`config.mk`:
```
export PLATFORM = ihp-sg13g2
export DESIGN_NAME = conv_layer_sequencer
export DESIGN_NICKNAME = d
export VERILOG_FILES = /design/src/rtl/conv_layer_sequencer.sv
export SDC_FILE = /design/constraint.sdc
export NUM_CORES = 1
export LEC_CHECK = 0
export BUFFER_PORTS_ARGS = -buffer_cell sg13g2_buf_4
export CAP_MARGIN = 40
export CORE_ASPECT_RATIO = 1.5
export CORE_MARGIN = 20
export CORE_UTILIZATION = 45
export DETAILED_ROUTE_END_ITERATION = 7
export PLACE_DENSITY = 0.89
export SETUP_SLACK_MARGIN = 0.15
export SLEW_MARGIN = 5
export SYNTH_ARGS = -nofsm -noshare
export SYNTH_HDL_FRONTEND = slang
export SYNTH_SLANG_ARGS = --single-unit
export TNS_END_PERCENT = 10
```
`constraint.sdc`:
```
create_clock -name clk -period 1.2 [get_ports clk]
set_clock_uncertainty 0.1 [all_clocks]
set_input_delay 0.06 -clock clk [delete_from_list [all_inputs] [get_ports clk]]
set_output_delay 0.06 -clock clk [all_outputs]
set_load 0.05 [all_outputs]
```
`src/rtl/conv_layer_sequencer.sv`:
```
// Frame controller for one convolutional layer: streams pixels in, drains the pipeline,
// and holds each result in a single output register until downstream takes it.
module conv_layer_sequencer #(
  parameter int D_WIDTH      = 8,
  parameter int Q_WIDTH      = 16,
  parameter int D_CHANNELS   = 3,
  parameter int Q_CHANNELS   = 5,
  parameter int FILTER_SIZE  = 5,
  parameter int IMAGE_WIDTH  = 64,
  parameter int IMAGE_HEIGHT = 32,
  parameter int DRAIN_MAX    = 64
) (
  input  logic                         clk,
  input  logic                         rst_n,
  input  logic                         start,
  output logic                         busy,
  output logic                         done,
  output logic                         err,
  input  logic                         in_valid,
  output logic                         in_ready,
  input  logic [D_CHANNELS*D_WIDTH-1:0] in_data,
  output logic                         conv_clk_en,
  output logic [D_CHANNELS*D_WIDTH-1:0] conv_din,
  input  logic [Q_CHANNELS*Q_WIDTH-1:0] conv_dout,
  input  logic                         conv_valid,
  output logic                         out_valid,
  input  logic                         out_ready,
  output logic [Q_CHANNELS*Q_WIDTH-1:0] out_data,
  output logic                         out_last
);

  localparam int N_IN  = IMAGE_WIDTH * IMAGE_HEIGHT;
  localparam int N_OUT = (IMAGE_WIDTH - FILTER_SIZE + 1) * (IMAGE_HEIGHT - FILTER_SIZE + 1);
  localparam int ICW   = $clog2(N_IN + 1);
  localparam int OCW   = $clog2(N_OUT + 1);
  localparam int DCW   = $clog2(DRAIN_MAX + 1);

  localparam logic [ICW-1:0] IN_LAST    = ICW'(N_IN - 1);
  localparam logic [OCW-1:0] OUT_LAST   = OCW'(N_OUT - 1);
  localparam logic [OCW-1:0] OUT_END    = OCW'(N_OUT);
  localparam logic [DCW-1:0] DRAIN_LAST = DCW'(DRAIN_MAX - 1);

  typedef enum logic [1:0] {IDLE, STREAM, DRAIN, DONE} state_t;

  state_t         state, state_nxt;
  logic [ICW-1:0] in_cnt;
  logic [OCW-1:0] out_cnt;
  logic [DCW-1:0] drain_cnt;
  logic           fresh;
  logic           out_free;
  logic           fresh_blocked;
  logic           capture;
  logic           accept;
  logic           timeout;
  logic           start_frame;

  assign out_free      = !out_valid || out_ready;
  assign fresh_blocked = fresh && !out_free;
  // Each layer output is examined exactly once; extra results past N_OUT are dropped.
  assign capture = fresh && conv_valid && out_free && (out_cnt != OUT_END) &&
                   (state == STREAM || state == DRAIN);

  always_ff @(posedge clk or negedge rst_n) begin
    if (!rst_n) state <= IDLE;
    else        state <= state_nxt;
  end

  always_comb begin
    state_nxt   = state;
    busy        = (state != IDLE);
    done        = 1'b0;
    in_ready    = 1'b0;
    accept      = 1'b0;
    conv_clk_en = 1'b0;
    conv_din    = '0;
    timeout     = 1'b0;
    start_frame = 1'b0;
    case (state)
      IDLE: begin
        if (start) begin
          start_frame = 1'b1;
          state_nxt   = STREAM;
        end
      end
      STREAM: begin
        in_ready    = out_free && !fresh_blocked;
        accept      = in_valid && in_ready;
        conv_clk_en = accept;
        conv_din    = accept ? in_data : '0;
        if (accept && in_cnt == IN_LAST) state_nxt = DRAIN;
      end
      DRAIN: begin
        conv_clk_en = out_free;
        if ((capture && out_cnt == OUT_LAST) || out_cnt == OUT_END) begin
          state_nxt = DONE;
        end else if (conv_clk_en && drain_cnt == DRAIN_LAST) begin
          timeout   = 1'b1;
          state_nxt = IDLE;
        end
      end
      DONE: begin
        done      = 1'b1;
        state_nxt = IDLE;
      end
      default: state_nxt = IDLE;
    endcase
  end

  always_ff @(posedge clk or negedge rst_n) begin
    if (!rst_n) begin
      in_cnt    <= '0;
      out_cnt   <= '0;
      drain_cnt <= '0;
      fresh     <= 1'b0;
      err       <= 1'b0;
    end else if (start_frame) begin
      in_cnt    <= '0;
      out_cnt   <= '0;
      drain_cnt <= '0;
      fresh     <= 1'b0;
      err       <= 1'b0;
    end else begin
      if (accept)  in_cnt  <= in_cnt + ICW'(1);
      if (capture) out_cnt <= out_cnt + OCW'(1);
      if (state == DRAIN && conv_clk_en) drain_cnt <= drain_cnt + DCW'(1);
      fresh <= conv_clk_en || (fresh && !out_free);
      if (timeout) err <= 1'b1;
    end
  end

  // Capture and downstream take on the same edge replace the entry without a bubble.
  always_ff @(posedge clk or negedge rst_n) begin
    if (!rst_n) begin
      out_valid <= 1'b0;
      out_last  <= 1'b0;
      out_data  <= '0;
    end else if (capture) begin
      out_valid <= 1'b1;
      out_last  <= (out_cnt == OUT_LAST);
      out_data  <= conv_dout;
    end else if (out_ready) begin
      out_valid <= 1'b0;
      out_last  <= 1'b0;
    end
  end

endmodule

```
==> impl_results.html, run 1 <==
<table>
<tr><th>Metric</th><th>Value</th></tr>
<tr><th colspan="2">Synthesis</th></tr>
<tr><td>Average cell area after synthesis</td><td>24.0 sq um</td></tr>
<tr><td>Area fraction in compound gates after synthesis</td><td>0.0124</td></tr>
<tr><td>Post-Syn Instances</td><td>378</td></tr>
<tr><td>Top_reg_cell synth</td><td>sg13g2_dfrbpq_1</td></tr>
<tr><td>XOR/XNOR share of the synthesized area</td><td>0.0416</td></tr>
<tr><td>Dominant combinational cell family by area after synthesis</td><td>multiplexers</td></tr>
<tr><td>Netlist area before placement</td><td>9080 sq um</td></tr>
<tr><td>Count of cell types in the netlist</td><td>29</td></tr>
<tr><td>Sequential cell area fraction in the yosys report</td><td>0.626</td></tr>
<tr><td>Net Count, Synth</td><td>488</td></tr>
<tr><td>Synthesis-stage register bit count</td><td>approximately 120</td></tr>
<tr><td>Simple-gate portion of the synthesized area</td><td>0.127</td></tr>
<tr><td>Warning count from the yosys run</td><td>1</td></tr>
<tr><td>Multiplexer fraction of the synthesized cell area</td><td>0.164</td></tr>
<tr><th colspan="2">Floorplan</th></tr>
<tr><td>Die Footprint</td><td>between 30000 and 40000 sq um</td></tr>
<tr><td>Tapcells inserted</td><td>0</td></tr>
<tr><td>Die width</td><td>between 150 and 200 um</td></tr>
<tr><td>Count of boundary I/O pins</td><td>roughly 220</td></tr>
<tr><td>Core Area</td><td>19700 sq um</td></tr>
<tr><td>Row cnt</td><td>45</td></tr>
<tr><td>DIE HEIGHT</td><td>214 um</td></tr>
<tr><td>Initial core utilization</td><td>0.461</td></tr>
<tr><th colspan="2">Worst setup path</th></tr>
<tr><td>Maximum fanout along the worst path</td><td>8</td></tr>
<tr><td>Data arrival time of the critical path</td><td>approximately 1.4 ns</td></tr>
<tr><td>Startpoint kind of the worst setup timing path</td><td>flip-flop</td></tr>
<tr><td>Setup crit end kind</td><td>output port</td></tr>
<tr><td>CP Data Required Time</td><td>between 1 and 1.5 ns</td></tr>
<tr><td>CP Class</td><td>reg2out</td></tr>
<tr><th colspan="2">Routing</th></tr>
<tr><td>Wire length after detailed routing</td><td>29500 um</td></tr>
<tr><td>Initial DRT Pass Iterations</td><td>4</td></tr>
<tr><td>Total length of routed Metal3 wires</td><td>11600 um</td></tr>
<tr><td>Count of routing violations after the opening detailed-route iteration</td><td>389</td></tr>
<tr><td>Vias per Instance</td><td>5.72</td></tr>
<tr><td>Metal2 Wirelength</td><td>roughly 17000 um</td></tr>
<tr><td>Routed wire per std cell</td><td>approximately 36 um</td></tr>
<tr><td>Routed via count</td><td>4705</td></tr>
<tr><td>Post-route ant nets</td><td>0</td></tr>
<tr><td>Wire length on Metal4</td><td>829 um</td></tr>
<tr><td>Number of DRC violations after detailed routing</td><td>0</td></tr>
<tr><th colspan="2">Timing</th></tr>
<tr><td>Rel. slew slack</td><td>0.900</td></tr>
<tr><td>Setup-violating endpoint count in the final report</td><td>between 100 and 150</td></tr>
<tr><td>Final Max Slew Viols</td><td>0</td></tr>
<tr><td>Final Hold Slack</td><td>-0.0796 ns</td></tr>
<tr><td>F_max</td><td>658 MHz</td></tr>
<tr><td>Post-layout min period</td><td>around 1.5 ns</td></tr>
<tr><td>Unrepaired setup endpoints after global routing</td><td>true</td></tr>
<tr><td>Number of hold-slack violations in the final timing report</td><td>2</td></tr>
<tr><td>Setup slack of the critical path after layout</td><td>-0.321 ns</td></tr>
<tr><td>Crit share post-route</td><td>1.27</td></tr>
<tr><td>Sum of negative setup slack</td><td>-14.27 ns</td></tr>
<tr><td>Max-fanout violation count</td><td>1</td></tr>
<tr><td>Worst-margin pin slew</td><td>0.251 ns</td></tr>
<tr><th colspan="2">Global route</th></tr>
<tr><td>Largest net degree at the start of global routing</td><td>17</td></tr>
<tr><td>GRT Residual Overflow</td><td>0</td></tr>
<tr><td>Initial antenna violation count</td><td>0</td></tr>
<tr><td>Combined global-route utilization of all metal layers</td><td>0.118</td></tr>
<tr><td>Via count of the first global-routing pass</td><td>5028</td></tr>
<tr><td>Wire length of the first global-routing pass</td><td>42300 um</td></tr>
<tr><th colspan="2">CTS</th></tr>
<tr><td>Clock input transition at the sequential cells of the worst setup and hold paths</td><td>0.02 ns</td></tr>
<tr><td>Hold bufs inserted after CTS</td><td>85</td></tr>
<tr><td>Number of buffers added by the clock tree synthesis step</td><td>49</td></tr>
<tr><td>Clock root buffer</td><td>sg13g2_buf_8</td></tr>
<tr><td>Number of clock sinks seen by CTS</td><td>116</td></tr>
<tr><td>Source-to-sink clock delay at the later pin of the worst-skew pair</td><td>0.36 ns</td></tr>
<tr><td>Clock tree from TritonCTS</td><td>done</td></tr>
<tr><td>Clock buffer depth</td><td>3</td></tr>
<tr><td>Number of H-tree levels</td><td>5</td></tr>
<tr><th colspan="2">Status</th></tr>
<tr><td>Result of the run</td><td>complete, but fails checks</td></tr>
<tr><td>Violated checks</td><td>hold timing, fanout limit, setup timing</td></tr>
<tr><th colspan="2">Place</th></tr>
<tr><td>Worst slack at placement</td><td>-0.0808 ns</td></tr>
<tr><td>Post-placement cell count</td><td>between 600 and 700</td></tr>
<tr><td>Global placer's final weighted congestion</td><td>0.642</td></tr>
<tr><td>Dpl cell area</td><td>between 10000 and 15000 sq um</td></tr>
<tr><td>IO Port Bufs</td><td>220</td></tr>
<tr><td>Final HPWL from detailed placement</td><td>18100 um</td></tr>
<tr><th colspan="2">Cells and area</th></tr>
<tr><td>Non-filler cells in the finished layout</td><td>822</td></tr>
<tr><td>Post-Route Utilization</td><td>0.840</td></tr>
<tr><td>Register cell area after layout</td><td>roughly 5700 sq um</td></tr>
<tr><td>Layout fillers</td><td>527</td></tr>
<tr><td>Most frequent cells in the layout</td><td>sg13g2_buf_4 (196), sg13g2_dfrbpq_1 (111), sg13g2_dlygate4sd3_1 (85), sg13g2_mux2_1 (82), sg13g2_buf_8 (74)</td></tr>
<tr><td>Post-route standard cell area excluding fillers</td><td>16500 sq um</td></tr>
<tr><td>Diodes inserted</td><td>0</td></tr>
<tr><td>Commonest non-fill, non-tap cell in the layout</td><td>sg13g2_buf_4</td></tr>
<tr><td>Fraction of layout cells with a size suffix above 1</td><td>0.436</td></tr>
<tr><td>Area growth from synthesis to final layout</td><td>82.2%</td></tr>
<tr><td>Combined area of the multi-input logic cells</td><td>3240 sq um</td></tr>
<tr><td>Final-stage net count</td><td>922</td></tr>
<tr><th colspan="2">Run</th></tr>
<tr><td>Maximum capacitance violations</td><td>0</td></tr>
<tr><th colspan="2">Power</th></tr>
<tr><td>Worst-case vdd ir drop</td><td>43.5 mV</td></tr>
<tr><td>Power density over the cells</td><td>1110 nW/um^2</td></tr>
<tr><td>Power consumption</td><td>18.4 mW</td></tr>
<tr><td>Leakage power of the design</td><td>435 nW</td></tr>
<tr><th colspan="2">Hold path</th></tr>
<tr><td>Min-Delay Path Class</td><td>in2reg</td></tr>
</table>
[synthesized netlist by cell type, types with 3 or more instances]
library cell     number  area (sq um)
sg13g2_a21oi_1        3          27.2
sg13g2_and2_1        28           254
sg13g2_and4_1         5          72.6
sg13g2_buf_1          5          36.3
sg13g2_buf_2          3          27.2
sg13g2_buf_8          8           189
sg13g2_dfrbpq_1     116          5680
sg13g2_inv_1          3          16.3
sg13g2_mux2_1        82          1490
sg13g2_nand2_1       12          87.1
sg13g2_nand2b_1       5          45.4
sg13g2_nand3_1       14           127
sg13g2_nand3b_1       3          38.1
sg13g2_nand4_1        8          87.1
sg13g2_nor2_1        31           225
sg13g2_nor2b_1        7          63.5
sg13g2_o21ai_1        5          45.4
sg13g2_xnor2_1        6          87.1
sg13g2_xor2_1        20           290
[worst paths after layout]
| kind | start | to | cells past startpoint | slack (ns) |
|---|---|---|---|---|
| setup / recovery | state[1] | conv_din[13] | 8 | -0.32 |
| hold reg to reg | out_data[1] | out_data[1] | 1 | 0.22 |
| max in group asynchronous | rst_n | out_data[61] | 4 | 0.30 |
| setup reg to reg | state[1] | in_cnt[2] | 12 | -0.31 |
| min in group asynchronous | rst_n | out_cnt[1] | 2 | 0.21 |
| hold / removal | out_ready | out_valid | 4 | -0.08 |
[cells by family after synthesis]
group	count (synthesis)
buffers and inverters	19
xor gates and xnor gates	26
DFF	116
AOI/OAI and AO/OA	11
muxes	82
and+or+nand+nor	124
[registers in the layout, indices dropped and copies added (netlist names), 2 cells and up]
signal / cells
in_cnt: 12
state: 2
drain_cnt: 7
out_cnt: 11
out_data: 80
[area by class of cell]
class	instances	area share
flip-flops and latches	116	0.344
inverters	3	0.00110
repair buffers	399	0.364
multi-input cells	243	0.196
clock buffers	49	0.0910
clock inverters	12	0.00395
[critical path, stage by stage (launching register included)]
cell	delay, ns
sg13g2_dfrbpq_2	0.18
sg13g2_buf_2	0.07
sg13g2_nand2b_2	0.13
sg13g2_nor3_2	0.15
sg13g2_buf_1	0.10
sg13g2_buf_2	0.08
sg13g2_buf_8	0.08
sg13g2_and2_2	0.12
sg13g2_buf_8	0.09
[per-layer routing]
metal	global-route usage	vias to the layer above	share of wire
Metal3	0.163	129	0.39
Metal2	0.329	2294	0.58
Metal4	0	0	0.028
Metal5	0	-	0
Metal1	-	2282	-
[power by group]
group | internal [mW] | switching [mW]
combinational | 2.37 | 2.96
sequential | 6.82 | 0.557
clock | 3.97 | 1.68
total | 13.2 | 5.20
[timing repair]
item | in CTS | in global routing
endpoints found under the hold margin | 107 | 2
endpoints found under the setup margin | 141 | 144
gates resized for setup | 58 | 12
setup buffers | 8 | 5
cloned | 0 | 0
pin swaps | 33 | 15
No activity file was read; power rests on OpenSTA's default activity.
==> inputs of run 2 (changes only) <==
PLACE_DENSITY = unset   (was 0.89)
PLACE_DENSITY_LB_ADDON = 0.2   (was unset)
==> run 2 against run 1 <==
  * The flow finishes with violations (fanout limit, setup timing)
  * Maximum frequency is 9.5% higher
  * Cell count up 0.49%
  * Wire length is 4.0% lower
  * Critical path type unchanged
  * Largest power group unchanged
  * Highest routed layer is now Metal5
==> impl_results.html, run 2 (synthesis results as in run 1) <==
<table>
<tr><th>Metric</th><th>Value</th></tr>
<tr><th colspan="2">Routing</th></tr>
<tr><td>Wire length after detailed routing</td><td>28300 um</td></tr>
<tr><td>Metal2 Wirelength</td><td>16400 um</td></tr>
<tr><td>Count of routing violations after the opening detailed-route iteration</td><td>187</td></tr>
<tr><td>Routed wire per std cell</td><td>34.3 um</td></tr>
<tr><td>Wire length on Metal4</td><td>a little under 600 um</td></tr>
<tr><td>Post-route ant nets</td><td>0</td></tr>
<tr><td>Initial DRT Pass Iterations</td><td>4</td></tr>
<tr><td>Vias per Instance</td><td>~5.5</td></tr>
<tr><td>Routed via count</td><td>4549</td></tr>
<tr><td>Total length of routed Metal3 wires</td><td>~11000 um</td></tr>
<tr><td>Number of DRC violations after detailed routing</td><td>0</td></tr>
<tr><th colspan="2">CTS</th></tr>
<tr><td>Number of clock sinks seen by CTS</td><td>between 100 and 150</td></tr>
<tr><td>Number of buffers added by the clock tree synthesis step</td><td>49</td></tr>
<tr><td>Clock tree from TritonCTS</td><td>done</td></tr>
<tr><td>Number of H-tree levels</td><td>5</td></tr>
<tr><td>Clock root buffer</td><td>sg13g2_buf_8</td></tr>
<tr><td>Clock buffer depth</td><td>3</td></tr>
<tr><td>Source-to-sink clock delay at the later pin of the worst-skew pair</td><td>0.36 ns</td></tr>
<tr><td>Clock input transition at the sequential cells of the worst setup and hold paths</td><td>0.02 ns</td></tr>
<tr><th colspan="2">Cells and area</th></tr>
<tr><td>Layout fillers</td><td>565</td></tr>
<tr><td>Register with the most flip-flops</td><td>out_data</td></tr>
<tr><td>Final-stage net count</td><td>925</td></tr>
<tr><td>Most frequent cells in the layout</td><td>sg13g2_buf_4 (196), sg13g2_dfrbpq_1 (112), sg13g2_dlygate4sd3_1 (86), sg13g2_mux2_1 (82), sg13g2_buf_8 (80)</td></tr>
<tr><td>Max reg flops</td><td>80</td></tr>
<tr><td>Fraction of layout cells with a size suffix above 1</td><td>0.427</td></tr>
<tr><td>Commonest non-fill, non-tap cell in the layout</td><td>sg13g2_buf_4</td></tr>
<tr><td>Largest registers ranked by flip-flop count</td><td>out_data: 80 flops, in_cnt: 12 flops, out_cnt: 11 flops</td></tr>
<tr><td>Area growth from synthesis to final layout</td><td>82.4%</td></tr>
<tr><td>Diodes inserted</td><td>0</td></tr>
<tr><th colspan="2">Global route</th></tr>
<tr><td>Largest net degree at the start of global routing</td><td>17</td></tr>
<tr><td>Via count of the first global-routing pass</td><td>4926</td></tr>
<tr><td>GRT Residual Overflow</td><td>0</td></tr>
<tr><td>Combined global-route utilization of all metal layers</td><td>0.115</td></tr>
<tr><td>Initial antenna violation count</td><td>0</td></tr>
<tr><td>Wire length of the first global-routing pass</td><td>40800 um</td></tr>
<tr><th colspan="2">Timing</th></tr>
<tr><td>Crit share post-route</td><td>1.16</td></tr>
<tr><td>Max-fanout violation count</td><td>1</td></tr>
<tr><td>Number of hold-slack violations in the final timing report</td><td>0</td></tr>
<tr><td>Unrepaired setup endpoints after global routing</td><td>true</td></tr>
<tr><td>Rel. slew slack</td><td>0.905</td></tr>
<tr><td>Setup-violating endpoint count in the final report</td><td>118</td></tr>
<tr><td>Worst-margin pin slew</td><td>0.239 ns</td></tr>
<tr><td>Setup slack of the critical path after layout</td><td>-0.189 ns</td></tr>
<tr><td>F_max</td><td>720 MHz</td></tr>
<tr><td>Final Max Slew Viols</td><td>0</td></tr>
<tr><td>Post-layout min period</td><td>between 1 and 1.5 ns</td></tr>
<tr><th colspan="2">Worst setup path</th></tr>
<tr><td>Slowest library cell on the worst path</td><td>sg13g2_dfrbpq_2</td></tr>
<tr><td>CP Data Required Time</td><td>1.04 ns</td></tr>
<tr><td>Crit path top cell by count</td><td>sg13g2_buf_8</td></tr>
<tr><td>Worst path cell trace</td><td>buf_2 &gt; nand2b_2 &gt; nor3_2 &gt; buf_8 &gt; buf_1 &gt; and2_2 &gt; buf_8</td></tr>
<tr><td>Count of buffer and inverter cells on the critical path</td><td>4</td></tr>
<tr><td>Setup crit end kind</td><td>output port</td></tr>
<tr><td>CP Class</td><td>reg2out</td></tr>
<tr><td>Delay of the slowest cell on the worst path</td><td>around 0.18 ns</td></tr>
<tr><td>Data arrival time of the critical path</td><td>around 1.2 ns</td></tr>
<tr><td>Kind of cell with the highest combined delay on the critical path</td><td>buffers and inverters</td></tr>
<tr><td>Maximum fanout along the worst path</td><td>6</td></tr>
<tr><td>Startpoint kind of the worst setup timing path</td><td>flip-flop</td></tr>
<tr><th colspan="2">Floorplan</th></tr>
<tr><td>Initial core utilization</td><td>0.461</td></tr>
<tr><td>Tapcells inserted</td><td>0</td></tr>
<tr><td>Core Area</td><td>19700 sq um</td></tr>
<tr><td>Row cnt</td><td>45</td></tr>
<tr><td>Die Footprint</td><td>33400 sq um</td></tr>
<tr><td>Die width</td><td>156 um</td></tr>
<tr><td>DIE HEIGHT</td><td>214 um</td></tr>
<tr><td>Count of boundary I/O pins</td><td>221</td></tr>
<tr><th colspan="2">Power</th></tr>
<tr><td>Power density over the cells</td><td>between 1000 and 1500 nW/um^2</td></tr>
<tr><td>Leakage power of the design</td><td>426 nW</td></tr>
<tr><td>Worst-case vdd ir drop</td><td>28.0 mV</td></tr>
<tr><td>Power consumption</td><td>18.3 mW</td></tr>
<tr><th colspan="2">Status</th></tr>
<tr><td>Result of the run</td><td>complete, but fails checks</td></tr>
<tr><td>Violated checks</td><td>fanout limit, setup timing</td></tr>
<tr><th colspan="2">Place</th></tr>
<tr><td>Global placer's final weighted congestion</td><td>0.616</td></tr>
<tr><td>Worst slack at placement</td><td>-0.145 ns</td></tr>
<tr><td>IO Port Bufs</td><td>220</td></tr>
<tr><td>Final HPWL from detailed placement</td><td>17900 um</td></tr>
<tr><th colspan="2">Run</th></tr>
<tr><td>Maximum capacitance violations</td><td>0</td></tr>
<tr><th colspan="2">Hold path</th></tr>
<tr><td>Min-Delay Path Class</td><td>in2reg</td></tr>
</table>
run 2: changes by cell type in the layout (fill, tap and decap cells not counted), sizes merged:
cell,before,now
dlygate4sd3,85,86
buf,363,366
run 2: path summary, 6_finish.rpt:
| path | endpoint | slack (ns) | from | depth (start not counted) |
|---|---|---|---|---|
| setup / recovery | conv_din[1] | -0.19 | state[1] | 7 |
| hold / removal | out_data[75] | 0.05 | conv_valid | 5 |
| setup reg to reg | in_cnt[6] | -0.15 | out_valid | 9 |
| hold reg to reg | in_cnt[11] | 0.21 | in_cnt[11] | 2 |
| max in group asynchronous | out_data[13] | 0.35 | rst_n | 4 |
| min in group asynchronous | out_data[44] | 0.20 | rst_n | 2 |
run 2: layer usage:
layer / track usage / vias to the layer above / share of wire
Metal5: 0 / - / 0.00064
Metal4: 0.00413 / 2 / 0.021
Metal3: 0.160 / 75 / 0.40
Metal2: 0.315 / 2183 / 0.58
Metal1: - / 2289 / -
run 2: timing repair:
item / CTS / global route
setup buffers: 7 / 2
hold buffers: 86 / 0
setup endpoints to repair: 141 / 144
hold endpoints to repair: 111 / 0
pin swaps: 18 / 10
gates resized for setup: 50 / 8
run 2: per-stage QoR:
| stage | area (sq um) | std cells | utilization | setup TNS [ns] | hold WS, ns |
|---|---|---|---|---|---|
| global placement | 13100 | 669 | 0.667 | -2.12 | 0.155 |
| detailed placement | 13100 | 669 | 0.667 | -3.75 | 0.155 |
| CTS | 16500 | 824 | 0.839 | -10.81 | 0.000179 |
| global route | 16600 | 826 | 0.841 | -20.12 | 0.0386 |
| finish | 16600 | 826 | 0.841 | -9.95 | 0.0452 |
| floorplan | 9150 | 378 | - | 0 | 0.0570 |
run 2: cell type report:
cell class	count	area (sq um)	share of cell area
Multi-Input combinational cell	243	3210	0.194
Timing Repair Buffer	402	6070	0.366
Clock inverter	12	65.3	0.00395
Sequential cell	116	5690	0.344
Inverter	3	18.1	0.00110
Clock buffer	50	1510	0.0913
run 2: power breakdown:
part / internal (mW) / total [mW] / switching (mW)
clock network: 3.98 / 5.62 / 1.64
registers: 6.81 / 7.34 / 0.529
logic: 2.37 / 5.33 / 2.95
total: 13.2 / 18.3 / 5.12
run 2: worst min-delay path: stages:
cell	delay, ns
sg13g2_buf_4	0.06
sg13g2_nand4_1	0.05
sg13g2_a21oi_2	0.04
sg13g2_buf_8	0.10
sg13g2_mux2_1	0.15
==> inputs of run 3 (changes only) <==
--- a/config.mk
+++ b/config.mk
@@ -11,5 +11,7 @@
 export CORE_MARGIN = 20
 export CORE_UTILIZATION = 45
+export CTS_BUF_LIST = sg13g2_buf_8
 export DETAILED_ROUTE_END_ITERATION = 7
+export GPL_ROUTABILITY_DRIVEN = 1
 export PLACE_DENSITY_LB_ADDON = 0.2
 export SETUP_SLACK_MARGIN = 0.15
==> constraint.sdc (replaced) <==
create_clock -name clk -period 1.2 [get_ports clk]
set_clock_uncertainty 0.1 [all_clocks]
set_input_delay 0.18 -clock clk [delete_from_list [all_inputs] [get_ports clk]]
set_output_delay 0.18 -clock clk [all_outputs]
set_load 0.05 [all_outputs]
==> run 3 against run 2 <==
  * The run still ends with fanout limit, setup timing unresolved
  * Critical path depth unchanged
  * Register-to-register slack about the same
  * Maximum frequency down 5.0%
  * Worst hold slack lost 0.011 ns
  * Largest cell class unchanged
  * Non-clock buffer count shrank 9
  * Combinational power fell by 4%
  * Die area unchanged
  * Sequential share of layout area is 1.5 points higher
  * Cell area is 4.4% lower
  * Sequential power about the same
==> impl_results.html, run 3 (synthesis results as in run 1) <==
<table>
<tr><th>Metric</th><th>Value</th></tr>
<tr><th colspan="2">Global route</th></tr>
<tr><td>GRT Residual Overflow</td><td>0</td></tr>
<tr><td>Largest net degree at the start of global routing</td><td>17</td></tr>
<tr><td>Wire length of the first global-routing pass</td><td>37500 um</td></tr>
<tr><td>Combined global-route utilization of all metal layers</td><td>0.104</td></tr>
<tr><td>Initial antenna violation count</td><td>0</td></tr>
<tr><td>Via count of the first global-routing pass</td><td>4718</td></tr>
<tr><th colspan="2">Timing</th></tr>
<tr><td>Sum of negative setup slack</td><td>-14.18 ns</td></tr>
<tr><td>Number of hold-slack violations in the final timing report</td><td>0</td></tr>
<tr><td>F_max</td><td>684 MHz</td></tr>
<tr><td>Setup slack of the critical path after layout</td><td>-0.262 ns</td></tr>
<tr><td>Rel. slew slack</td><td>0.906</td></tr>
<tr><td>Setup-violating endpoint count in the final report</td><td>124</td></tr>
<tr><td>Post-layout min period</td><td>1.46 ns</td></tr>
<tr><td>Final Hold Slack</td><td>between 0.03 and 0.04 ns</td></tr>
<tr><td>Max-fanout violation count</td><td>1</td></tr>
<tr><td>Final Max Slew Viols</td><td>0</td></tr>
<tr><td>Crit share post-route</td><td>1.22</td></tr>
<tr><td>Worst-margin pin slew</td><td>roughly 0.24 ns</td></tr>
<tr><td>Unrepaired setup endpoints after global routing</td><td>true</td></tr>
<tr><th colspan="2">Routing</th></tr>
<tr><td>Wire length on Metal4</td><td>312 um</td></tr>
<tr><td>Number of DRC violations after detailed routing</td><td>0</td></tr>
<tr><td>Count of routing violations after the opening detailed-route iteration</td><td>150</td></tr>
<tr><td>Vias per Instance</td><td>~5.4</td></tr>
<tr><td>Wire length after detailed routing</td><td>25600 um</td></tr>
<tr><td>Post-route ant nets</td><td>0</td></tr>
<tr><td>Routed wire per std cell</td><td>31.3 um</td></tr>
<tr><td>Initial DRT Pass Iterations</td><td>4</td></tr>
<tr><td>Routed via count</td><td>4417</td></tr>
<tr><td>Metal2 Wirelength</td><td>15000 um</td></tr>
<tr><td>Total length of routed Metal3 wires</td><td>10300 um</td></tr>
<tr><th colspan="2">Worst setup path</th></tr>
<tr><td>Data arrival time of the critical path</td><td>around 1.2 ns</td></tr>
<tr><td>Crit path top cell by count</td><td>sg13g2_buf_2</td></tr>
<tr><td>Reg2Reg Depth</td><td>7</td></tr>
<tr><td>Worst path cell trace</td><td>buf_2 &gt; nand2b_2 &gt; nor3_2 &gt; buf_2 &gt; buf_2 &gt; and2_1 &gt; buf_8</td></tr>
<tr><td>CP Data Required Time</td><td>between 0.9 and 1 ns</td></tr>
<tr><td>CP Class</td><td>reg2out</td></tr>
<tr><td>Startpoint kind of the worst setup timing path</td><td>flip-flop</td></tr>
<tr><td>Maximum fanout along the worst path</td><td>4</td></tr>
<tr><td>Setup crit end kind</td><td>output port</td></tr>
<tr><td>Slowest library cell on the worst path</td><td>sg13g2_dfrbpq_1</td></tr>
<tr><td>Delay of the slowest cell on the worst path</td><td>around 0.18 ns</td></tr>
<tr><th colspan="2">Power</th></tr>
<tr><td>Leakage power of the design</td><td>448 nW</td></tr>
<tr><td>Sw Ratio</td><td>0.284</td></tr>
<tr><td>Part of the total power dissipated in combinational logic</td><td>0.304</td></tr>
<tr><td>Worst-case vdd ir drop</td><td>16.4 mV</td></tr>
<tr><td>Power consumption</td><td>~17 mW</td></tr>
<tr><td>Power share of the clock group</td><td>0.263</td></tr>
<tr><td>Power density over the cells</td><td>approximately 1100 nW/um^2</td></tr>
<tr><td>Internal power contribution</td><td>12.1 mW</td></tr>
<tr><td>Switch Pwr</td><td>4.79 mW</td></tr>
<tr><td>Portion of total power attributed to sequential cells</td><td>0.433</td></tr>
<tr><th colspan="2">Cells and area</th></tr>
<tr><td>Diodes inserted</td><td>0</td></tr>
<tr><td>Register with the most flip-flops</td><td>out_data</td></tr>
<tr><td>Max reg flops</td><td>80</td></tr>
<tr><td>Largest registers ranked by flip-flop count</td><td>out_data: 80 flops, in_cnt: 12 flops, out_cnt: 11 flops</td></tr>
<tr><td>Layout fillers</td><td>627</td></tr>
<tr><td>Commonest non-fill, non-tap cell in the layout</td><td>sg13g2_buf_4</td></tr>
<tr><td>Final-stage net count</td><td>916</td></tr>
<tr><td>Area growth from synthesis to final layout</td><td>74.4%</td></tr>
<tr><td>Most frequent cells in the layout</td><td>sg13g2_buf_4 (195), sg13g2_dfrbpq_1 (115), sg13g2_buf_8 (90), sg13g2_mux2_1 (82), sg13g2_dlygate4sd3_1 (80)</td></tr>
<tr><td>Fraction of layout cells with a size suffix above 1</td><td>0.425</td></tr>
<tr><th colspan="2">Status</th></tr>
<tr><td>Violated checks</td><td>fanout limit, setup timing</td></tr>
<tr><td>Result of the run</td><td>complete, but fails checks</td></tr>
<tr><th colspan="2">CTS</th></tr>
<tr><td>Clock input transition at the sequential cells of the worst setup and hold paths</td><td>0.02 ns</td></tr>
<tr><td>Clock buffer depth</td><td>3</td></tr>
<tr><td>Clock tree from TritonCTS</td><td>done</td></tr>
<tr><td>Number of H-tree levels</td><td>5</td></tr>
<tr><td>Number of buffers added by the clock tree synthesis step</td><td>49</td></tr>
<tr><td>Number of clock sinks seen by CTS</td><td>116</td></tr>
<tr><td>Clock root buffer</td><td>sg13g2_buf_8</td></tr>
<tr><td>Source-to-sink clock delay at the later pin of the worst-skew pair</td><td>~0.30 ns</td></tr>
<tr><th colspan="2">Run</th></tr>
<tr><td>Maximum capacitance violations</td><td>0</td></tr>
<tr><th colspan="2">Floorplan</th></tr>
<tr><td>Count of boundary I/O pins</td><td>approximately 220</td></tr>
<tr><td>Die Footprint</td><td>33400 sq um</td></tr>
<tr><td>Die width</td><td>156 um</td></tr>
<tr><td>Row cnt</td><td>45</td></tr>
<tr><td>DIE HEIGHT</td><td>214 um</td></tr>
<tr><td>Tapcells inserted</td><td>0</td></tr>
<tr><td>Initial core utilization</td><td>0.461</td></tr>
<tr><td>Core Area</td><td>19700 sq um</td></tr>
<tr><th colspan="2">Place</th></tr>
<tr><td>Global placer's final weighted congestion</td><td>around 0.62</td></tr>
<tr><td>IO Port Bufs</td><td>220</td></tr>
<tr><td>Final HPWL from detailed placement</td><td>17400 um</td></tr>
<tr><th colspan="2">Hold path</th></tr>
<tr><td>Hold Crit Depth</td><td>3</td></tr>
<tr><td>Min-Delay Path Class</td><td>in2reg</td></tr>
</table>
run 3: layer usage:
| metal | vias up | part of all wire | GRT usage |
|---|---|---|---|
| Metal2 | 2092 | 0.58 | 0.289 |
| Metal1 | 2268 | - | - |
| Metal5 | - | 0 | 0 |
| Metal3 | 57 | 0.40 | 0.145 |
| Metal4 | 0 | 0.012 | 0 |
run 3: cell type report:
class	instances	area (sq um)	area share
repair buffers	393	5710	0.361
multi-input cells	243	3190	0.202
flip-flops and latches	116	5680	0.359
clock inverters	13	70.8	0.00447
inverters	3	16.3	0.00103
clock buffers	49	1160	0.0730
run 3: critical path: cells and delay by family (launching register included):
| family | cells | cell delay [ns] |
|---|---|---|
| buffers and inverters | 4 | 0.40 |
| AND/OR/NAND/NOR | 3 | 0.31 |
| flip-flops | 1 | 0.18 |
run 3: power groups by stage:
stage                     Combinational [mW]  Sequential, mW  Clock (mW)
after CTS                               5.09            7.27        4.41
final                                   5.13            7.31        4.45
after global routing                    5.33            7.40        4.68
after detailed placement                4.80            7.29           0
after floorplan                         1.05            8.93           0
after global placement                  4.75            7.25           0
run 3: worst paths after layout:
| kind | start | endpoint | slack (ns) |
|---|---|---|---|
| max | state[1] | conv_din[1] | -0.26 |
| min | out_ready | out_last | 0.03 |
| max reg2reg | state[1] | out_data[59] | -0.16 |
| min reg2reg | in_cnt[11] | in_cnt[11] | 0.22 |
| max in group asynchronous | rst_n | out_data[70] | 0.62 |
| min in group asynchronous | rst_n | out_data[21] | 0.08 |
run 3: timing repair:
item | CTS | global route
hold buffers | 80 | 0
pin swaps | 19 | 5
endpoints found under the hold margin | 80 | 0
setup buffers | 5 | 2
endpoints found under the setup margin | 142 | 141
gates resized for setup | 34 | 9
run 3: stage by stage:
step	area (sq um)	worst slack, ns	util	instances
2_1_floorplan	9130	0.00490	-	378
3_3_place_gp	13000	-0.0768	0.658	668
3_5_place_dp	13000	-0.0995	0.658	668
4_1_cts	15800	-0.259	0.802	815
5_1_grt	15800	-0.352	0.804	817
6_report	15800	-0.262	0.804	817
